$ cat src/rtl/out_frame_latch.sv
// ----------------------------------------------------------------------------
// out_frame_latch
//   Serial-to-parallel output stage. Receives FRAME_BITS-bit frames over a
//   3-wire SPI-like link (mode 0, MSB first), checks the 4'hA sync nibble and
//   even parity, and holds the last valid WIDTH-bit payload on OUT_DATA. A
//   watchdog forces SAFE_VALUE when no valid frame arrives for WDT_CYCLES
//   clocks (WDT_CYCLES == 0 disables it).
//
// Ports
//   CLK        in   system clock, all state on rising edge
//   RST_N      in   asynchronous active-low reset
//   SCK        in   serial clock, asynchronous to CLK
//   MOSI       in   serial data, sampled on SCK rise
//   CS_N       in   frame select, active low
//   OUT_DATA   out  latched output value
//   FRAME_OK   out  1-cycle pulse, valid frame committed
//   FRAME_ERR  out  1-cycle pulse, frame rejected
//   WDT_TRIP   out  level, watchdog expired; cleared by next valid frame
// ----------------------------------------------------------------------------
module out_frame_latch #(
   parameter int unsigned      WIDTH      = 9,
   parameter logic [WIDTH-1:0] SAFE_VALUE = WIDTH'(0),
   parameter int unsigned      WDT_W      = 20,
   parameter logic [WDT_W-1:0] WDT_CYCLES = WDT_W'(500000)
) (
   input  logic             CLK,
   input  logic             RST_N,
   input  logic             SCK,
   input  logic             MOSI,
   input  logic             CS_N,
   output logic [WIDTH-1:0] OUT_DATA,
   output logic             FRAME_OK,
   output logic             FRAME_ERR,
   output logic             WDT_TRIP
);

   localparam int unsigned FRAME_BITS = WIDTH + 5;
   localparam int unsigned CNT_W      = $clog2(FRAME_BITS + 2);
   localparam logic [CNT_W-1:0] CNT_FULL = CNT_W'(FRAME_BITS);
   localparam logic [CNT_W-1:0] CNT_SAT  = CNT_W'(FRAME_BITS + 1);
   localparam logic [3:0]       SYNC_NIB = 4'hA;

   localparam logic [1:0] ST_IDLE  = 2'd0;
   localparam logic [1:0] ST_SHIFT = 2'd1;
   localparam logic [1:0] ST_CHECK = 2'd2;

   // Synchronizers: [0] first stage, [1] synced value, [2] edge-detect history
   logic [2:0]            sck_sync_q,  sck_sync_d;
   logic [1:0]            mosi_sync_q, mosi_sync_d;
   logic [2:0]            csn_sync_q,  csn_sync_d;

   logic [1:0]            state_q, state_d;
   logic [CNT_W-1:0]      cnt_q,   cnt_d;
   logic                  ovr_q,   ovr_d;
   logic                  pend_q,  pend_d;
   logic [FRAME_BITS-1:0] sr_q,    sr_d;
   logic [WDT_W-1:0]      wdt_q,   wdt_d;
   logic [WIDTH-1:0]      out_q,   out_d;
   logic                  ok_q,    ok_d;
   logic                  err_q,   err_d;
   logic                  trip_q,  trip_d;

   logic                  sck_rise_c;
   logic                  csn_fall_c;
   logic                  csn_rise_c;
   logic                  frame_valid_c;

   // Edge detection on the synchronized inputs
   always_comb begin
      sck_rise_c = sck_sync_q[1] & ~sck_sync_q[2];
      csn_fall_c = ~csn_sync_q[1] & csn_sync_q[2];
      csn_rise_c = csn_sync_q[1] & ~csn_sync_q[2];
   end

   // Frame acceptance: exact length, no overrun, sync nibble, even parity
   always_comb begin
      frame_valid_c = (cnt_q == CNT_FULL) && !ovr_q &&
                      (sr_q[FRAME_BITS-1 -: 4] == SYNC_NIB) &&
                      !(^sr_q[WIDTH:0]);
   end

   // Next-state, datapath and output logic
   always_comb begin
      sck_sync_d  = {sck_sync_q[1:0], SCK};
      mosi_sync_d = {mosi_sync_q[0], MOSI};
      csn_sync_d  = {csn_sync_q[1:0], CS_N};
      state_d     = state_q;
      cnt_d       = cnt_q;
      ovr_d       = ovr_q;
      pend_d      = pend_q;
      sr_d        = sr_q;
      wdt_d       = wdt_q;
      out_d       = out_q;
      ok_d        = 1'b0;
      err_d       = 1'b0;
      trip_d      = trip_q;

      case (state_q)
         ST_IDLE: begin
            // A CS_N fall seen during CHECK is held in pend_q until now
            if (csn_fall_c || pend_q) begin
               state_d = ST_SHIFT;
               cnt_d   = '0;
               ovr_d   = 1'b0;
               pend_d  = 1'b0;
            end
         end
         ST_SHIFT: begin
            if (sck_rise_c) begin
               sr_d = {sr_q[FRAME_BITS-2:0], mosi_sync_q[1]};
               if (cnt_q != CNT_SAT) begin
                  cnt_d = cnt_q + CNT_W'(1);
               end
               if (cnt_q == CNT_FULL) begin
                  ovr_d = 1'b1;
               end
            end
            if (csn_rise_c) begin
               state_d = ST_CHECK;
            end
         end
         ST_CHECK: begin
            state_d = ST_IDLE;
            if (csn_fall_c) begin
               pend_d = 1'b1;
            end
         end
         default: begin
            state_d = ST_IDLE;
         end
      endcase

      // A valid commit takes priority over a same-cycle watchdog expiry
      if ((state_q == ST_CHECK) && frame_valid_c) begin
         out_d  = sr_q[WIDTH:1];
         ok_d   = 1'b1;
         trip_d = 1'b0;
         wdt_d  = WDT_CYCLES;
      end else begin
         if (state_q == ST_CHECK) begin
            err_d = 1'b1;
         end
         if ((WDT_CYCLES != '0) && (wdt_q != '0)) begin
            wdt_d = wdt_q - WDT_W'(1);
            if (wdt_q == WDT_W'(1)) begin
               out_d  = SAFE_VALUE;
               trip_d = 1'b1;
            end
         end
      end
   end

   // State registers
   always_ff @(posedge CLK or negedge RST_N) begin
      if (!RST_N) begin
         sck_sync_q  <= 3'b111;
         mosi_sync_q <= 2'b00;
         csn_sync_q  <= 3'b111;
         state_q     <= ST_IDLE;
         cnt_q       <= '0;
         ovr_q       <= 1'b0;
         pend_q      <= 1'b0;
         sr_q        <= '0;
         wdt_q       <= WDT_CYCLES;
         out_q       <= SAFE_VALUE;
         ok_q        <= 1'b0;
         err_q       <= 1'b0;
         trip_q      <= 1'b0;
      end else begin
         sck_sync_q  <= sck_sync_d;
         mosi_sync_q <= mosi_sync_d;
         csn_sync_q  <= csn_sync_d;
         state_q     <= state_d;
         cnt_q       <= cnt_d;
         ovr_q       <= ovr_d;
         pend_q      <= pend_d;
         sr_q        <= sr_d;
         wdt_q       <= wdt_d;
         out_q       <= out_d;
         ok_q        <= ok_d;
         err_q       <= err_d;
         trip_q      <= trip_d;
      end
   end

   assign OUT_DATA  = out_q;
   assign FRAME_OK  = ok_q;
   assign FRAME_ERR = err_q;
   assign WDT_TRIP  = trip_q;

endmodule

$ cat config.mk
export PLATFORM = ihp-sg13g2
export DESIGN_NAME = out_frame_latch
export DESIGN_NICKNAME = d
export VERILOG_FILES = /design/src/rtl/out_frame_latch.sv
export SDC_FILE = /design/constraint.sdc
export NUM_CORES = 1
export LEC_CHECK = 0
export ABC_AREA = 1
export BUFFER_PORTS_ARGS = -buffer_cell sg13g2_buf_2
export CAP_MARGIN = 20
export CELL_PAD_IN_SITES_DETAIL_PLACEMENT = 1
export CELL_PAD_IN_SITES_GLOBAL_PLACEMENT = 1
export CORE_ASPECT_RATIO = 0.8
export CORE_MARGIN = 22
export CORE_UTILIZATION = 48
export DETAILED_ROUTE_END_ITERATION = 7
export PLACE_DENSITY_LB_ADDON = 0.1
export SYNTH_ARGS = -nofsm -noshare
export SYNTH_HDL_FRONTEND = slang
export SYNTH_SLANG_ARGS = --single-unit
$ cat constraint.sdc
create_clock -name CLK -period 1.6 [get_ports CLK]
set_input_delay 0.16 -clock CLK [delete_from_list [all_inputs] [get_ports CLK]]
set_output_delay 0.16 -clock CLK [all_outputs]
set_load 0.02 [all_outputs]
==> results of run 1 <==
==> state kept, by name (all words and copies together), names as in the netlist <==
name / count
wdt_q: 20
sr_q: 14
OUT_DATA: 9
cnt_q: 4
csn_sync_q: 3
sck_sync_q: 3
mosi_sync_q: 2
state_q: 2
FRAME_ERR: 1
FRAME_OK: 1
WDT_TRIP: 1
ovr_q: 1
pend_q: 1
==> cell type report <==
class / count / area [um^2]
multi-input cells: 188 / 1790
flip-flops and latches: 62 / 3040
clock inverters: 2 / 10.9
fillers: 671 / 4620
clock buffers: 17 / 392
repair buffers: 47 / 415
inverters: 35 / 192
==> power breakdown <==
part / total [uW] / switching, uW / internal (uW)
logic: 580 / 310 / 270
registers: 2540 / 129 / 2410
clock network: 1180 / 420 / 755
total: 4290 / 859 / 3430
==> per-layer routing <==
metal	global-route usage, %	vias to the layer above
Metal5	0	-
Metal4	0	0
Metal3	9.20	13
Metal2	13.8	918
Metal1	-	1117
==> cell usage in the layout, fill, tap and decap left out <==
| cell | netlist | routed |
|---|---|---|
| sg13g2_nand3b_1 | 4 | 4 |
| sg13g2_nand2_2 | 3 | 3 |
| sg13g2_buf_1 | 3 | 26 |
| sg13g2_buf_4 | 1 | 1 |
| sg13g2_buf_8 | 1 | 17 |
| sg13g2_nand2b_1 | 4 | 4 |
| sg13g2_a21o_1 | 1 | 1 |
| sg13g2_nor4_1 | 2 | 2 |
| sg13g2_dfrbpq_1 | 62 | 62 |
| sg13g2_inv_2 | 0 | 1 |
| sg13g2_buf_2 | 4 | 17 |
| sg13g2_nand2_1 | 52 | 52 |
| sg13g2_xor2_1 | 6 | 6 |
| sg13g2_nor2_2 | 6 | 6 |
| sg13g2_nor2b_1 | 8 | 8 |
| sg13g2_o21ai_1 | 11 | 11 |
| sg13g2_inv_1 | 35 | 36 |
| sg13g2_a21oi_2 | 1 | 1 |
| sg13g2_mux2_1 | 10 | 10 |
| sg13g2_nand4_1 | 4 | 4 |
| sg13g2_nand3_1 | 25 | 25 |
| sg13g2_nor3_1 | 11 | 11 |
| sg13g2_a21oi_1 | 17 | 17 |
| sg13g2_xnor2_1 | 6 | 6 |
| sg13g2_dlygate4sd3_1 | 0 | 3 |
| sg13g2_nor2_1 | 17 | 17 |
==> worst paths after layout <==
path                                               from                       to  cells after the start
worst max register to register     wdt_q[1]$_DFFE_PN0P_    wdt_q[12]$_DFFE_PN0P_                      8
worst min-delay path                              RST_N     cnt_q[2]$_DFFE_PN0P_                      1
max in group asynchronous                         RST_N  OUT_DATA[3]$_DFFE_PN0P_                      3
worst max-delay path               wdt_q[1]$_DFFE_PN0P_    wdt_q[12]$_DFFE_PN0P_                      8
min in group CLK                csn_sync_q[0]$_DFF_PN1_  csn_sync_q[1]$_DFF_PN1_                      0
worst min register to register  csn_sync_q[0]$_DFF_PN1_  csn_sync_q[1]$_DFF_PN1_                      0
==> repair_timing <==
action                                  4_1_cts  5_1_grt
endpoints found under the setup margin        0        4
hold buffers                                  3        0
endpoints found under the hold margin         3        0
gates resized for setup                       0        1
setup buffers                                 0        3
==> kinds of logic (layout without fill, tap and decap cells) <==
group / count (synthesis) / in the layout / share of synthesized area (%)
AO/OA/AOI/OAI: 30 / 30 / 5.50
XOR/XNOR: 12 / 12 / 3.41
flip-flops: 62 / 62 / 59.4
multiplexers: 10 / 10 / 3.55
AND/OR/NAND/NOR: 136 / 136 / 22.5
buffers and inverters: 44 / 101 / 5.61
==> worst reg2reg max path, stage by stage, from the launching register on <==
cell and delay, ns:
sg13g2_dfrbpq_1 0.21, sg13g2_nor2_2 0.10, sg13g2_nand3b_1 0.17, sg13g2_nor2_2 0.11
sg13g2_buf_1 0.14, sg13g2_nand3_1 0.12, sg13g2_nor3_1 0.17, sg13g2_nand3_1 0.16
sg13g2_a21oi_1 0.09
==> stage by stage <==
step           worst slack (ns)  util (%)  power, uW
3_5_place_dp              0.145      51.3       3130
6_report                  0.214      55.8       4290
3_3_place_gp              0.199      51.3       3100
2_1_floorplan             0.441         -       2960
5_1_grt                 0.00509      55.8       4470
4_1_cts                   0.134      55.6       4320
==> results by stage, run 1 <==
Route:
- The number of remaining DRC errors is 0.
- The highest routed metal layer is Metal4.
- Detailed routing inserted a total of 2,048 vias.
- Wire segments on Metal4 add up to 81 um in the final route.
- The number of search-and-repair iterations in the first detailed-routing pass is 4.
- The detailed router finished its first iteration with 100 violations.
- In the routed layout, each cell is associated on average with a via count of 5.83.
- The detailed router put a total of 4170 um of wire on Metal2.
- The detailed-route wire length per cell is 22.8 um.
- The number of nets with antenna violations after routing is 0.
- The total wire length is about 8000 um.
- Summed over all nets, wire length on Metal3 after detailed routing comes to ~3800 um.

Clock tree:
- The clock-pin slew reported for the worst setup and hold paths after clock tree synthesis is 0.03 ns.
- The CTS buffer count is 17.
- At the later pin of the worst-skew pair, clock insertion delay measures 0.33 ns.
- CTS placed an instance of sg13g2_buf_4 at the clock tree root.
- The number of sinks on the clock net is just over 60.
- In this run the number of H-tree levels came out at 4.
- In this run the deepest clock path goes through 2 buffers.
- TritonCTS built the clock tree.

Pwr:
- The leakage power of the design is 0.291 uW.
- The power density over the cells is 736 nW/um^2.
- The worst supply voltage drop on vdd is 13,600 uV.

Synthesis:
- After technology mapping, the gate count stands at between 200 and 300.
- The sequential element share of the synthesized area is about three fifths.
- For this run, the leading register cell type out of synthesis is sg13g2_dfrbpq_1.
- The count of unique library cells instantiated by Yosys is 24.
- The biggest area consumer among synthesized cells is sg13g2_dfrbpq_1.
- The cell area after technology mapping is 5110 um^2.
- In the post-synthesis netlist, the cell with the most instances is sg13g2_dfrbpq_1.
- The count of warnings emitted by yosys is 1.
- Yosys attributes the largest share of cell area to sg13g2_dfrbpq_1, sg13g2_nand2_1, sg13g2_nand3_1.
- The area share of the largest cell type after synthesis is 59.4%.
- After synthesis, the mean cell area works out to between 15 and 20 um^2.
- The register bit count reported by yosys is 62.
- After synthesis, the most frequently instantiated cells are sg13g2_dfrbpq_1, sg13g2_nand2_1, sg13g2_inv_1, sg13g2_nand3_1.
- The number of nets in the synthesized netlist is ~300.

Place:
- The cell area reported after detailed placement is 5360 um^2.
- Counting tap cells, the placed design contains a total of 326 instances.
- Routability-driven placement finished with a final weighted congestion of 0.494.
- The count of port buffers added during placement is 16.
- The half-perimeter wire length after detailed placement is approximately 6100 um.

Critical path:
- In this design, the stage delay of the slowest critical-path cell is 0.21 ns.
- The slack of the worst reg-to-reg path is 0.21 ns.
- STA classifies the critical path endpoint as a flop.
- The arrival time at the worst endpoint is approximately 1.6 ns.
- The setup path with the least slack is of type reg -> reg.
- Of all nets on the critical path, the largest fanout is 5.
- The kind of cell adding the most delay to the critical path is simple AND/OR/NAND/NOR gates.
- Traced cell by cell, the critical path runs through nor2_2, nand3b_1, nor2_2, buf_1, nand3_1, nor3_1, nand3_1, a21oi_1.
- The data required time at the worst endpoint is roughly 1.8 ns.
- The slowest cell on the critical path is sg13g2_dfrbpq_1.
- The element type at the critical path start is a flop.
- Together, buffers and inverters on the worst path number 1.

Timing:
- The setup skew after layout is 0.00419 ns.
- The count of endpoints failing setup in the final report is 0.
- The worst hold slack is 0.0386 ns.
- Derived from the worst setup path, the maximum achievable clock frequency is 722 MHz.
- Setup repair after global routing left no endpoint under its margin.
- The worst path in the final design needs a cycle of 1.39 ns, including I/O delays and setup.
- The worst pin sits at a relative slew slack of between 90% and 100%.
- The number of max-fanout violations in the final report is 1.
- In the finished design, the share of the clock period the worst path needs comes to 86.6%.
- The count of final max-slew check failures was 0.
- The number of hold violations in the final report came to 0.
- The actual slew at the worst max-slew pin is 0.245 ns.
- The final total negative setup slack is 0 ns.

Run status:
- The run finished, with violations left.
- The checks that failed: fanout limit.

Floorplan:
- The standard cell core area is 10,500 um^2.
- The floorplan row count is 24.
- For this design the top-level I/O count stands at 17.
- For this configuration, the core starts out at a cell density of about 50%.
- The die outline height is 136 um.
- The die is 159 um wide.
- For this floorplan the total number of well-tap instances is 0.
- The floorplan step defined a die boundary enclosing 21,700 um^2.

Global route:
- The wire length of the first global-routing pass is 13,300 um.
- The initial antenna violation count is 0.
- The overall global routing resource usage is under 10%.
- The largest net degree at the start of global routing is 17.
- The number of global-route vias before repair was 2,278.
- The total overflow reported by the global router is 0.

Layout:
- Once layout is complete, the cells apart from fillers number 351.
- The area growth from synthesis to layout is 14.2%.
- The layout net count is roughly 360.
- Cells with a size suffix above 1 make up 13.1% of the layout.
- The finished cells cover a little under 6000 um^2.
- 0 antenna diodes ended up in the layout.

Run:
- The tool flagged a number of max-cap violations equal to 0.

Worst hold path:
- The type of the worst min-delay path is in -> async.
No activity file was read; power rests on OpenSTA's default activity.
==> inputs of run 2 (changes only) <==
--- a/config.mk
+++ b/config.mk
@@ -15,6 +15,7 @@
 export CORE_UTILIZATION = 48
 export DETAILED_ROUTE_END_ITERATION = 7
 export PLACE_DENSITY_LB_ADDON = 0.1
+export RECOVER_POWER = 50
 export SYNTH_ARGS = -nofsm -noshare
 export SYNTH_HDL_FRONTEND = slang
 export SYNTH_SLANG_ARGS = --single-unit
==> results by stage, run 2 (same netlist as run 1, synthesis figures left out) <==
Route:
- The number of nets with antenna violations after routing is 0 (unchanged).
- The number of DRC markers after the initial detailed-route iteration is 97 (-3.0%).
- The number of search-and-repair iterations in the first detailed-routing pass was 4 (unchanged).
- The total number of vias is 2,048 (unchanged).
- The detail-routed via count per cell is 5.83 (unchanged).
- The number of remaining DRC errors came to 0 (unchanged).
- The detailed-route wire length per cell was 22.8 um (about the same).
- The total wire length is 8010 um (about the same).

Floorplan:
- The well-tap cell count was 0 (unchanged).
- The width of the chip was 159 um (unchanged).
- The total die area is 21,700 um^2 (unchanged).
- The die outline height is 136 um (unchanged).
- The floorplan row count is 24 (unchanged).
- The initial core utilization is 48.9% (unchanged).
- The standard cell core area is 10,500 um^2 (unchanged).
- The I/O pin count came to 17 (unchanged).

Place:
- The half-perimeter wire length after detailed placement is 6080 um (unchanged).
- The last weighted congestion value of the routability-driven placer is 0.494 (unchanged).
- The cell area reported after detailed placement is 5360 um^2 (unchanged).
- The count of port buffers added during placement is 16 (unchanged).

Clock tree:
- The number of sinks on the clock net is 62 (unchanged).
- TritonCTS built the clock tree.
- The total number of H-tree levels is 4 (unchanged).
- The maximum buffer depth of the clock tree came to 2 (unchanged).
- The clock-pin slew reported for the worst setup and hold paths after clock tree synthesis was 0.03 ns (about the same).
- The CTS buffer count is 17 (unchanged).
- The clock insertion delay at the later pin of the skew report was 0.33 ns (about the same).
- The cell sitting at the root of the clock tree is a sg13g2_buf_4.

Layout:
- The total of fill cells in the finished design was 673 (+0.30%).
- The flip-flop count of the largest register after layout was 20 (unchanged).
- The layout net count was 356 (unchanged).
- The total area of sequential cells is 3040 um^2 (unchanged).
- The antenna diode instance count is 0 (unchanged).
- In the layout the commonest cells are sg13g2_dfrbpq_1, sg13g2_nand2_1, sg13g2_inv_1.
- The library cell used most frequently in the layout, excluding fill and tap cells, is sg13g2_dfrbpq_1.
- The signed area change from the synthesized netlist to the final layout is 14.1% (about the same).
- The final instance area is 5830 um^2 (about the same).
- wdt_q holds more flip-flops than any other register.
- The share of layout cells above drive strength 1 is 12.5% (-0.57 points).
- The multi-input logic area is 1790 um^2 (unchanged).

Pwr:
- The worst supply voltage drop on vdd came to 13,600 uV (unchanged).
- The power density over the cells is 736 nW/um^2 (about the same).
- The leakage power of the design was 0.291 uW (about the same).

Timing:
- The actual slew at the worst max-slew pin is 0.245 ns (+0.000000238 ns).
- The remaining max-slew budget at the tightest pin is 90.2% (about the same).
- The count of final max-slew check failures was 0 (unchanged).
- The maximum clock rate is 722 MHz (unchanged).
- The setup skew after layout is 0.00419 ns (unchanged).
- The final total negative setup slack is 0 ns (unchanged).
- Setup repair after global routing left no endpoint under its margin.
- The post-layout minimum cycle time is 1.39 ns (unchanged).
- The final period utilization is 86.6% (unchanged).
- The worst hold slack was 0.0928 ns (+0.0542 ns).
- The number of hold violations in the final report is 0 (unchanged).
- The number of max-fanout violations in the final report is 1 (unchanged).
- The count of endpoints failing setup in the final report is 0 (unchanged).

Global route:
- The initial antenna violation count is 0 (unchanged).
- The wire length of the first global-routing pass is 13,300 um (unchanged).
- The total overflow reported by the global router is 0 (unchanged).
- The overall global routing resource usage is 5.59% (unchanged).
- The number of global-route vias before repair is 2,278 (unchanged).
- The largest net degree at the start of global routing is 17 (unchanged).

Critical path:
- The element type at the critical path start is a flop.
- STA classifies the critical path endpoint as a flop.
- In this run the critical register-to-register path is launched from wdt_q[1]$_DFFE_PN0P_.
- The setup path with the least slack is of type reg -> reg.
- The maximum fanout along the worst path is 5 (unchanged).
- The number of cell instances on the worst register-to-register path is 8 (unchanged).
- The data required time at the worst endpoint is 1.81 ns (about the same).
- The arrival time at the worst endpoint is 1.59 ns (about the same).
- The slack of the worst reg-to-reg path is 0.21 ns (about the same).
- The worst reg2reg path endpoint is wdt_q[12]$_DFFE_PN0P_.

Run status:
- The final reports fail on fanout limit.
- The run finished, with violations left.

Run:
- The max-cap violation count came to 0 (unchanged).

Worst hold path:
- The worst hold path belongs to the class in -> async.
-- run 2: cell count changes in the layout (fill, tap and decap cells not counted) --
| cell | previous run | this run |
|---|---|---|
| sg13g2_buf_2 | 17 | 15 |
| sg13g2_buf_1 | 26 | 28 |
-- run 2: per-stage QoR --
stage | instances | util, % | setup slack [ns] | total power, uW
after global routing | 351 | 55.8 | 0.00509 | 4470
after floorplan | 294 | - | 0.441 | 2960
after global placement | 326 | 51.3 | 0.199 | 3100
after CTS | 348 | 55.6 | 0.134 | 4320
after detailed placement | 326 | 51.3 | 0.145 | 3130
final | 351 | 55.8 | 0.214 | 4290
-- run 2: critical path, cell delays in order, from the launching register on --
cell,delay (ns)
sg13g2_dfrbpq_1,0.21
sg13g2_nor2_2,0.09
sg13g2_nand3b_1,0.17
sg13g2_nor2_2,0.11
sg13g2_buf_1,0.14
sg13g2_nand3_1,0.12
sg13g2_nor3_1,0.17
sg13g2_nand3_1,0.16
sg13g2_a21oi_1,0.09
-- run 2: routing by layer --
layer	track usage (%)	wire length [um]	vias up
Metal4	0	81	0
Metal3	9.20	3760	13
Metal5	0	0	-
Metal1	-	-	1117
Metal2	13.8	4170	918
-- run 2: what timing repair did --
item	in CTS	in global routing
hold buffers	3	0
setup buffers	0	3
setup endpoints to repair	0	4
endpoints found under the hold margin	3	0
resized for setup	0	1
-- run 2: cell type report --
cell class              count  area share (%)
multi-input cells         188            30.6
clock inverters             2           0.187
inverters                  35            3.30
flip-flops and latches     62            52.1
clock buffers              17            6.72
repair buffers             47            7.06
-- run 2: worst max-delay path by stage --
stage	startpoint	cells after the start	end	slack [ns]
3_5_place_dp	wdt_q[1]$_DFFE_PN0P_	9	wdt_q[15]$_DFFE_PN1P_	0.14
5_1_grt	wdt_q[1]$_DFFE_PN0P_	8	wdt_q[12]$_DFFE_PN0P_	0.005
2_1_floorplan	wdt_q[1]$_DFFE_PN0P_	10	wdt_q[13]$_DFFE_PN1P_	0.44
3_3_place_gp	wdt_q[1]$_DFFE_PN0P_	11	wdt_q[4]$_DFFE_PN0P_	0.20
4_1_cts	wdt_q[1]$_DFFE_PN0P_	9	wdt_q[15]$_DFFE_PN1P_	0.13
6_report	wdt_q[1]$_DFFE_PN0P_	8	wdt_q[12]$_DFFE_PN0P_	0.21
-- run 2: report_power, final --
| part | total (uW) | switching, uW | internal (uW) |
|---|---|---|---|
| combinational | 580 | 310 | 270 |
| sequential | 2540 | 129 | 2410 |
| clock | 1180 | 420 | 755 |
==> inputs of run 3 (changes only) <==
--- a/config.mk
+++ b/config.mk
@@ -5,15 +5,15 @@
 export SDC_FILE = /design/constraint.sdc
 export NUM_CORES = 1
 export LEC_CHECK = 0
-export ABC_AREA = 1
 export BUFFER_PORTS_ARGS = -buffer_cell sg13g2_buf_2
 export CAP_MARGIN = 20
 export CELL_PAD_IN_SITES_DETAIL_PLACEMENT = 1
 export CELL_PAD_IN_SITES_GLOBAL_PLACEMENT = 1
 export CORE_ASPECT_RATIO = 0.8
 export CORE_MARGIN = 22
-export CORE_UTILIZATION = 48
+export CORE_UTILIZATION = 49
 export DETAILED_ROUTE_END_ITERATION = 7
+export MAX_ROUTING_LAYER = Metal4
 export PLACE_DENSITY_LB_ADDON = 0.1
 export RECOVER_POWER = 50
 export SYNTH_ARGS = -nofsm -noshare
==> results by stage, run 3 <==
Timing:
- The number of hold violations in the final report is 0 (unchanged).
- The actual slew at the worst max-slew pin is 0.302 ns (+0.0571 ns).
- The post-layout minimum cycle time is 1.38 ns (-0.00179 ns).
- Setup repair after global routing left no endpoint under its margin.
- The final period utilization is 86.5% (-0.11 points).
- The setup skew after layout is 0.0104 ns (+0.00623 ns).
- The count of endpoints failing setup in the final report came to 0 (unchanged).
- The maximum clock rate was 722 MHz (+0.13%).
- The count of final max-slew check failures came to 0 (unchanged).
- The final total negative setup slack is 0 ns (unchanged).
- The remaining max-slew budget at the tightest pin came to 87.9% (-2.3 points).
- The number of max-fanout violations in the final report was 1 (unchanged).

Route:
- The total number of vias is 1,825 (-11%).
- The number of nets with antenna violations after routing was 0 (unchanged).
- The Metal3 wire length is 3410 um (-9.2%).
- The number of DRC markers after the initial detailed-route iteration came to 74 (-24%).
- The number of search-and-repair iterations in the first detailed-routing pass is 4 (unchanged).
- The Metal2 layer wirelength in the final routing is 3850 um (-7.8%).
- The Metal4 routed wirelength is 0 um (-100%).
- The number of remaining DRC errors is 0 (unchanged).
- The detail-routed via count per cell came to 6.04 (+3.6%).
- The detailed-route wire length per cell is 24.0 um (+5.3%).
- The total wire length came to 7260 um (-9.4%).

Synthesis:
- The count of warnings emitted by yosys is 1 (unchanged).
- The count of unique library cells instantiated by Yosys came to 28 (+17%).
- The synthesized netlist net count is 258 (-14%).
- The sequential element share of the synthesized area came to 59.5% (+0.085 points).
- Yosys attributes the largest share of cell area to sg13g2_dfrbpq_1, sg13g2_mux2_1, sg13g2_a21oi_1.
- By count the netlist is led by sg13g2_dfrbpq_1, sg13g2_mux2_1, sg13g2_nor2_1, sg13g2_a21oi_1, sg13g2_nor2b_1.
- The number of instances in the synthesized netlist is 253 (-14%).
- The cell area after technology mapping is 5100 um^2 (-0.14%).
- The most used standard cell by instance count after synthesis is sg13g2_dfrbpq_1.
- The post-synthesis area per instance is 20.2 um^2 (+16%).
- The area share of the largest cell type after synthesis came to 59.5% (+0.085 points).
- In the synthesized netlist the dominant register cell turns out to be sg13g2_dfrbpq_1.
- The register bit count reported by yosys is 62 (unchanged).
- The biggest area consumer among synthesized cells is sg13g2_dfrbpq_1.

Layout:
- The post-layout utilization of the core came to 58.8% (+3.0 points).
- The layout net count came to 307 (-14%).
- The library cells used most frequently in the layout, excluding fill and tap cells, are sg13g2_dfrbpq_1, sg13g2_mux2_1, sg13g2_nor2_1, sg13g2_buf_8, sg13g2_a21oi_1.
- The total of fill cells in the finished design is 590 (-12%).
- The total area of sequential cells is 3040 um^2 (unchanged).
- From synthesis to final layout, the design area changed by 13.9%.
- The register with the most flip-flops is wdt_q.
- The antenna diode instance count came to 0 (unchanged).
- The multi-input logic area came to 1920 um^2 (+7.6%).
- The most common cell after layout, fill and taps aside is sg13g2_dfrbpq_1.
- The share of layout cells above drive strength 1 is 13.9% (+1.4 points).
- The flip-flop count of the largest register after layout is 20 (unchanged).

Run:
- The max-cap violation count is 0 (unchanged).

Critical path:
- The worst setup path is of the reg -> reg kind.
- The category of the worst setup path capture point is a flop.
- The maximum fanout along the worst path is 8 (+3).
- The arrival time at the worst endpoint was 1.58 ns (about the same).
- The number of cell instances on the worst register-to-register path came to 5 (-3).
- The signal on the critical path passes through nor4_2, nand4_1, nor3_2, nor2_1, nor3_1.
- The largest incremental delay on the critical path is 0.32 ns (+0.11 ns).
- The element type at the critical path start is a flop.
- Among all stages on the critical path, the largest delay is contributed by sg13g2_nand4_1.
- The data required time at the worst endpoint is 1.80 ns (about the same).

Floorplan:
- The standard cell core area was 9890 um^2 (-5.4%).
- The initial core utilization was 51.6% (+2.7 points).
- The I/O pin count is 17 (unchanged).
- The width of the chip is 158 um (-0.79%).
- The floorplan row count was 23 (-4.2%).
- The well-tap cell count is 0 (unchanged).
- The die outline height was 135 um (-0.74%).
- The total die area came to 21,400 um^2 (-1.5%).

Pwr:
- The portion of total power attributed to the clock network is 28.6% (+1.2 points).
- The proportion of power drawn by flip-flops and latches is 59.8% (+0.7 points).
- The total power consumption of the routed design is 4100 uW (-4.5%).
- The cell-internal power is 3340 uW (-2.6%).
- The leakage power of the design is 0.265 uW (-8.9%).
- The power density over the cells was 705 nW/um^2 (-4.2%).
- The net switching fraction of the power is 18.4% (-1.6 points).
- The worst supply voltage drop on vdd is 4330 uV (-68%).
- The net switching component of the power came to 756 uW (-12%).
- The part of the power in combinational logic is 11.6% (-1.9 points).

Clock tree:
- CTS placed an instance of sg13g2_buf_4 at the clock tree root.
- The number of gates given a new drive strength after cts is 0 (unchanged).
- The total number of H-tree levels is 4 (unchanged).
- The clock insertion delay at the later pin of the skew report is 0.33 ns (about the same).
- TritonCTS built the clock tree.
- The clock-pin slew reported for the worst setup and hold paths after clock tree synthesis came to 0.03 ns (about the same).
- The CTS buffer count is 17 (unchanged).
- The number of sinks on the clock net was 62 (unchanged).
- The maximum buffer depth of the clock tree is 2 (unchanged).

Global route:
- The global routing usage on Metal2 is 12.2% (-1.6 points).
- The global routing usage on Metal3 is 9.01% (-0.18 points).
- The wire length of the first global-routing pass came to 12,400 um (-6.7%).
- The number of global-route vias before repair came to 2,089 (-8.3%).
- The total overflow reported by the global router came to 0 (unchanged).
- The largest net degree at the start of global routing is 17 (unchanged).
- The initial antenna violation count was 0 (unchanged).
- The global routing stage identified its most utilized layer as Metal2.
- The overall global routing resource usage is 7.26% (+1.7 points).
- The Metal4 layer usage reported by global route is 0% (unchanged).

Worst hold path:
- The type of the worst min-delay path is in -> async.

Place:
- The count of port buffers added during placement is 16 (unchanged).
- The half-perimeter wire length after detailed placement is 5230 um (-14%).
- The last weighted congestion value of the routability-driven placer is 0.581 (+18%).

Run status:
- The checks that failed: fanout limit.
- The flow ran to the end, but the final reports show violations.
[run 3: path summary, 6_finish.rpt]
kind | startpoint | to | slack, ns
worst max-delay path | wdt_q[0]$_DFFE_PN0P_ | wdt_q[5]$_DFFE_PN1P_ | 0.22
worst min-delay path | RST_N | cnt_q[1]$_DFFE_PN0P_ | 0.12
worst max register to register | wdt_q[0]$_DFFE_PN0P_ | wdt_q[5]$_DFFE_PN1P_ | 0.22
worst min register to register | csn_sync_q[0]$_DFF_PN1_ | csn_sync_q[1]$_DFF_PN1_ | 0.19
max in group asynchronous | RST_N | wdt_q[15]$_DFFE_PN1P_ | 0.97
min in group CLK | csn_sync_q[0]$_DFF_PN1_ | csn_sync_q[1]$_DFF_PN1_ | 0.19
[run 3: critical path, delay by kind of cell, from the launching register on]
family | cells | cell delay [ns]
simple gates | 5 | 1.00
flops | 1 | 0.24
[run 3: cell type report]
| type | count | share of cell area [%] |
|---|---|---|
| clock inverter | 2 | 0.187 |
| clock buffer | 17 | 6.74 |
| multi-input combinational | 171 | 33.1 |
| timing repair buffer | 39 | 6.71 |
| sequential | 62 | 52.2 |
| inverter | 11 | 1.03 |
[run 3: per-layer routing]
layer   up-vias  part of all wire [%]
Metal2      809                    53
Metal1     1016                     -
Metal5        -                     0
Metal3        0                    47
Metal4        0                     0
[run 3: power groups by stage]
stage	registers [uW]	clock network, uW	logic (uW)
after floorplan	2430	0	393
after global placement	2470	0	469
after detailed placement	2470	0	474
after global routing	2470	1270	525
final	2450	1170	476
after CTS	2460	1210	484
[run 3: per-stage QoR]
stage	hold WS, ns	setup WS (ns)	area [um^2]	instances
3_3_place_gp	0.184	0.245	5360	280
4_1_cts	0.0510	0.198	5820	302
5_1_grt	0.113	0.0281	5810	302
2_1_floorplan	0.184	0.392	5100	253
6_report	0.122	0.216	5810	302
3_5_place_dp	0.186	0.195	5360	280
[run 3: timing repair]
| item | in CTS | in global routing |
|---|---|---|
| hold buffers | 3 | 0 |
| setup buffers | 0 | 0 |
| endpoints found under the hold margin | 3 | 0 |
[run 3: logic make-up after synthesis]
group | Yosys count | synth area share [%]
DFF | 62 | 59.5
muxes | 25 | 8.89
xor gates and xnor gates | 11 | 3.13
AOI/OAI and AO/OA | 36 | 6.54
buffers and inverters | 20 | 2.81
and+or+nand+nor | 99 | 19.1
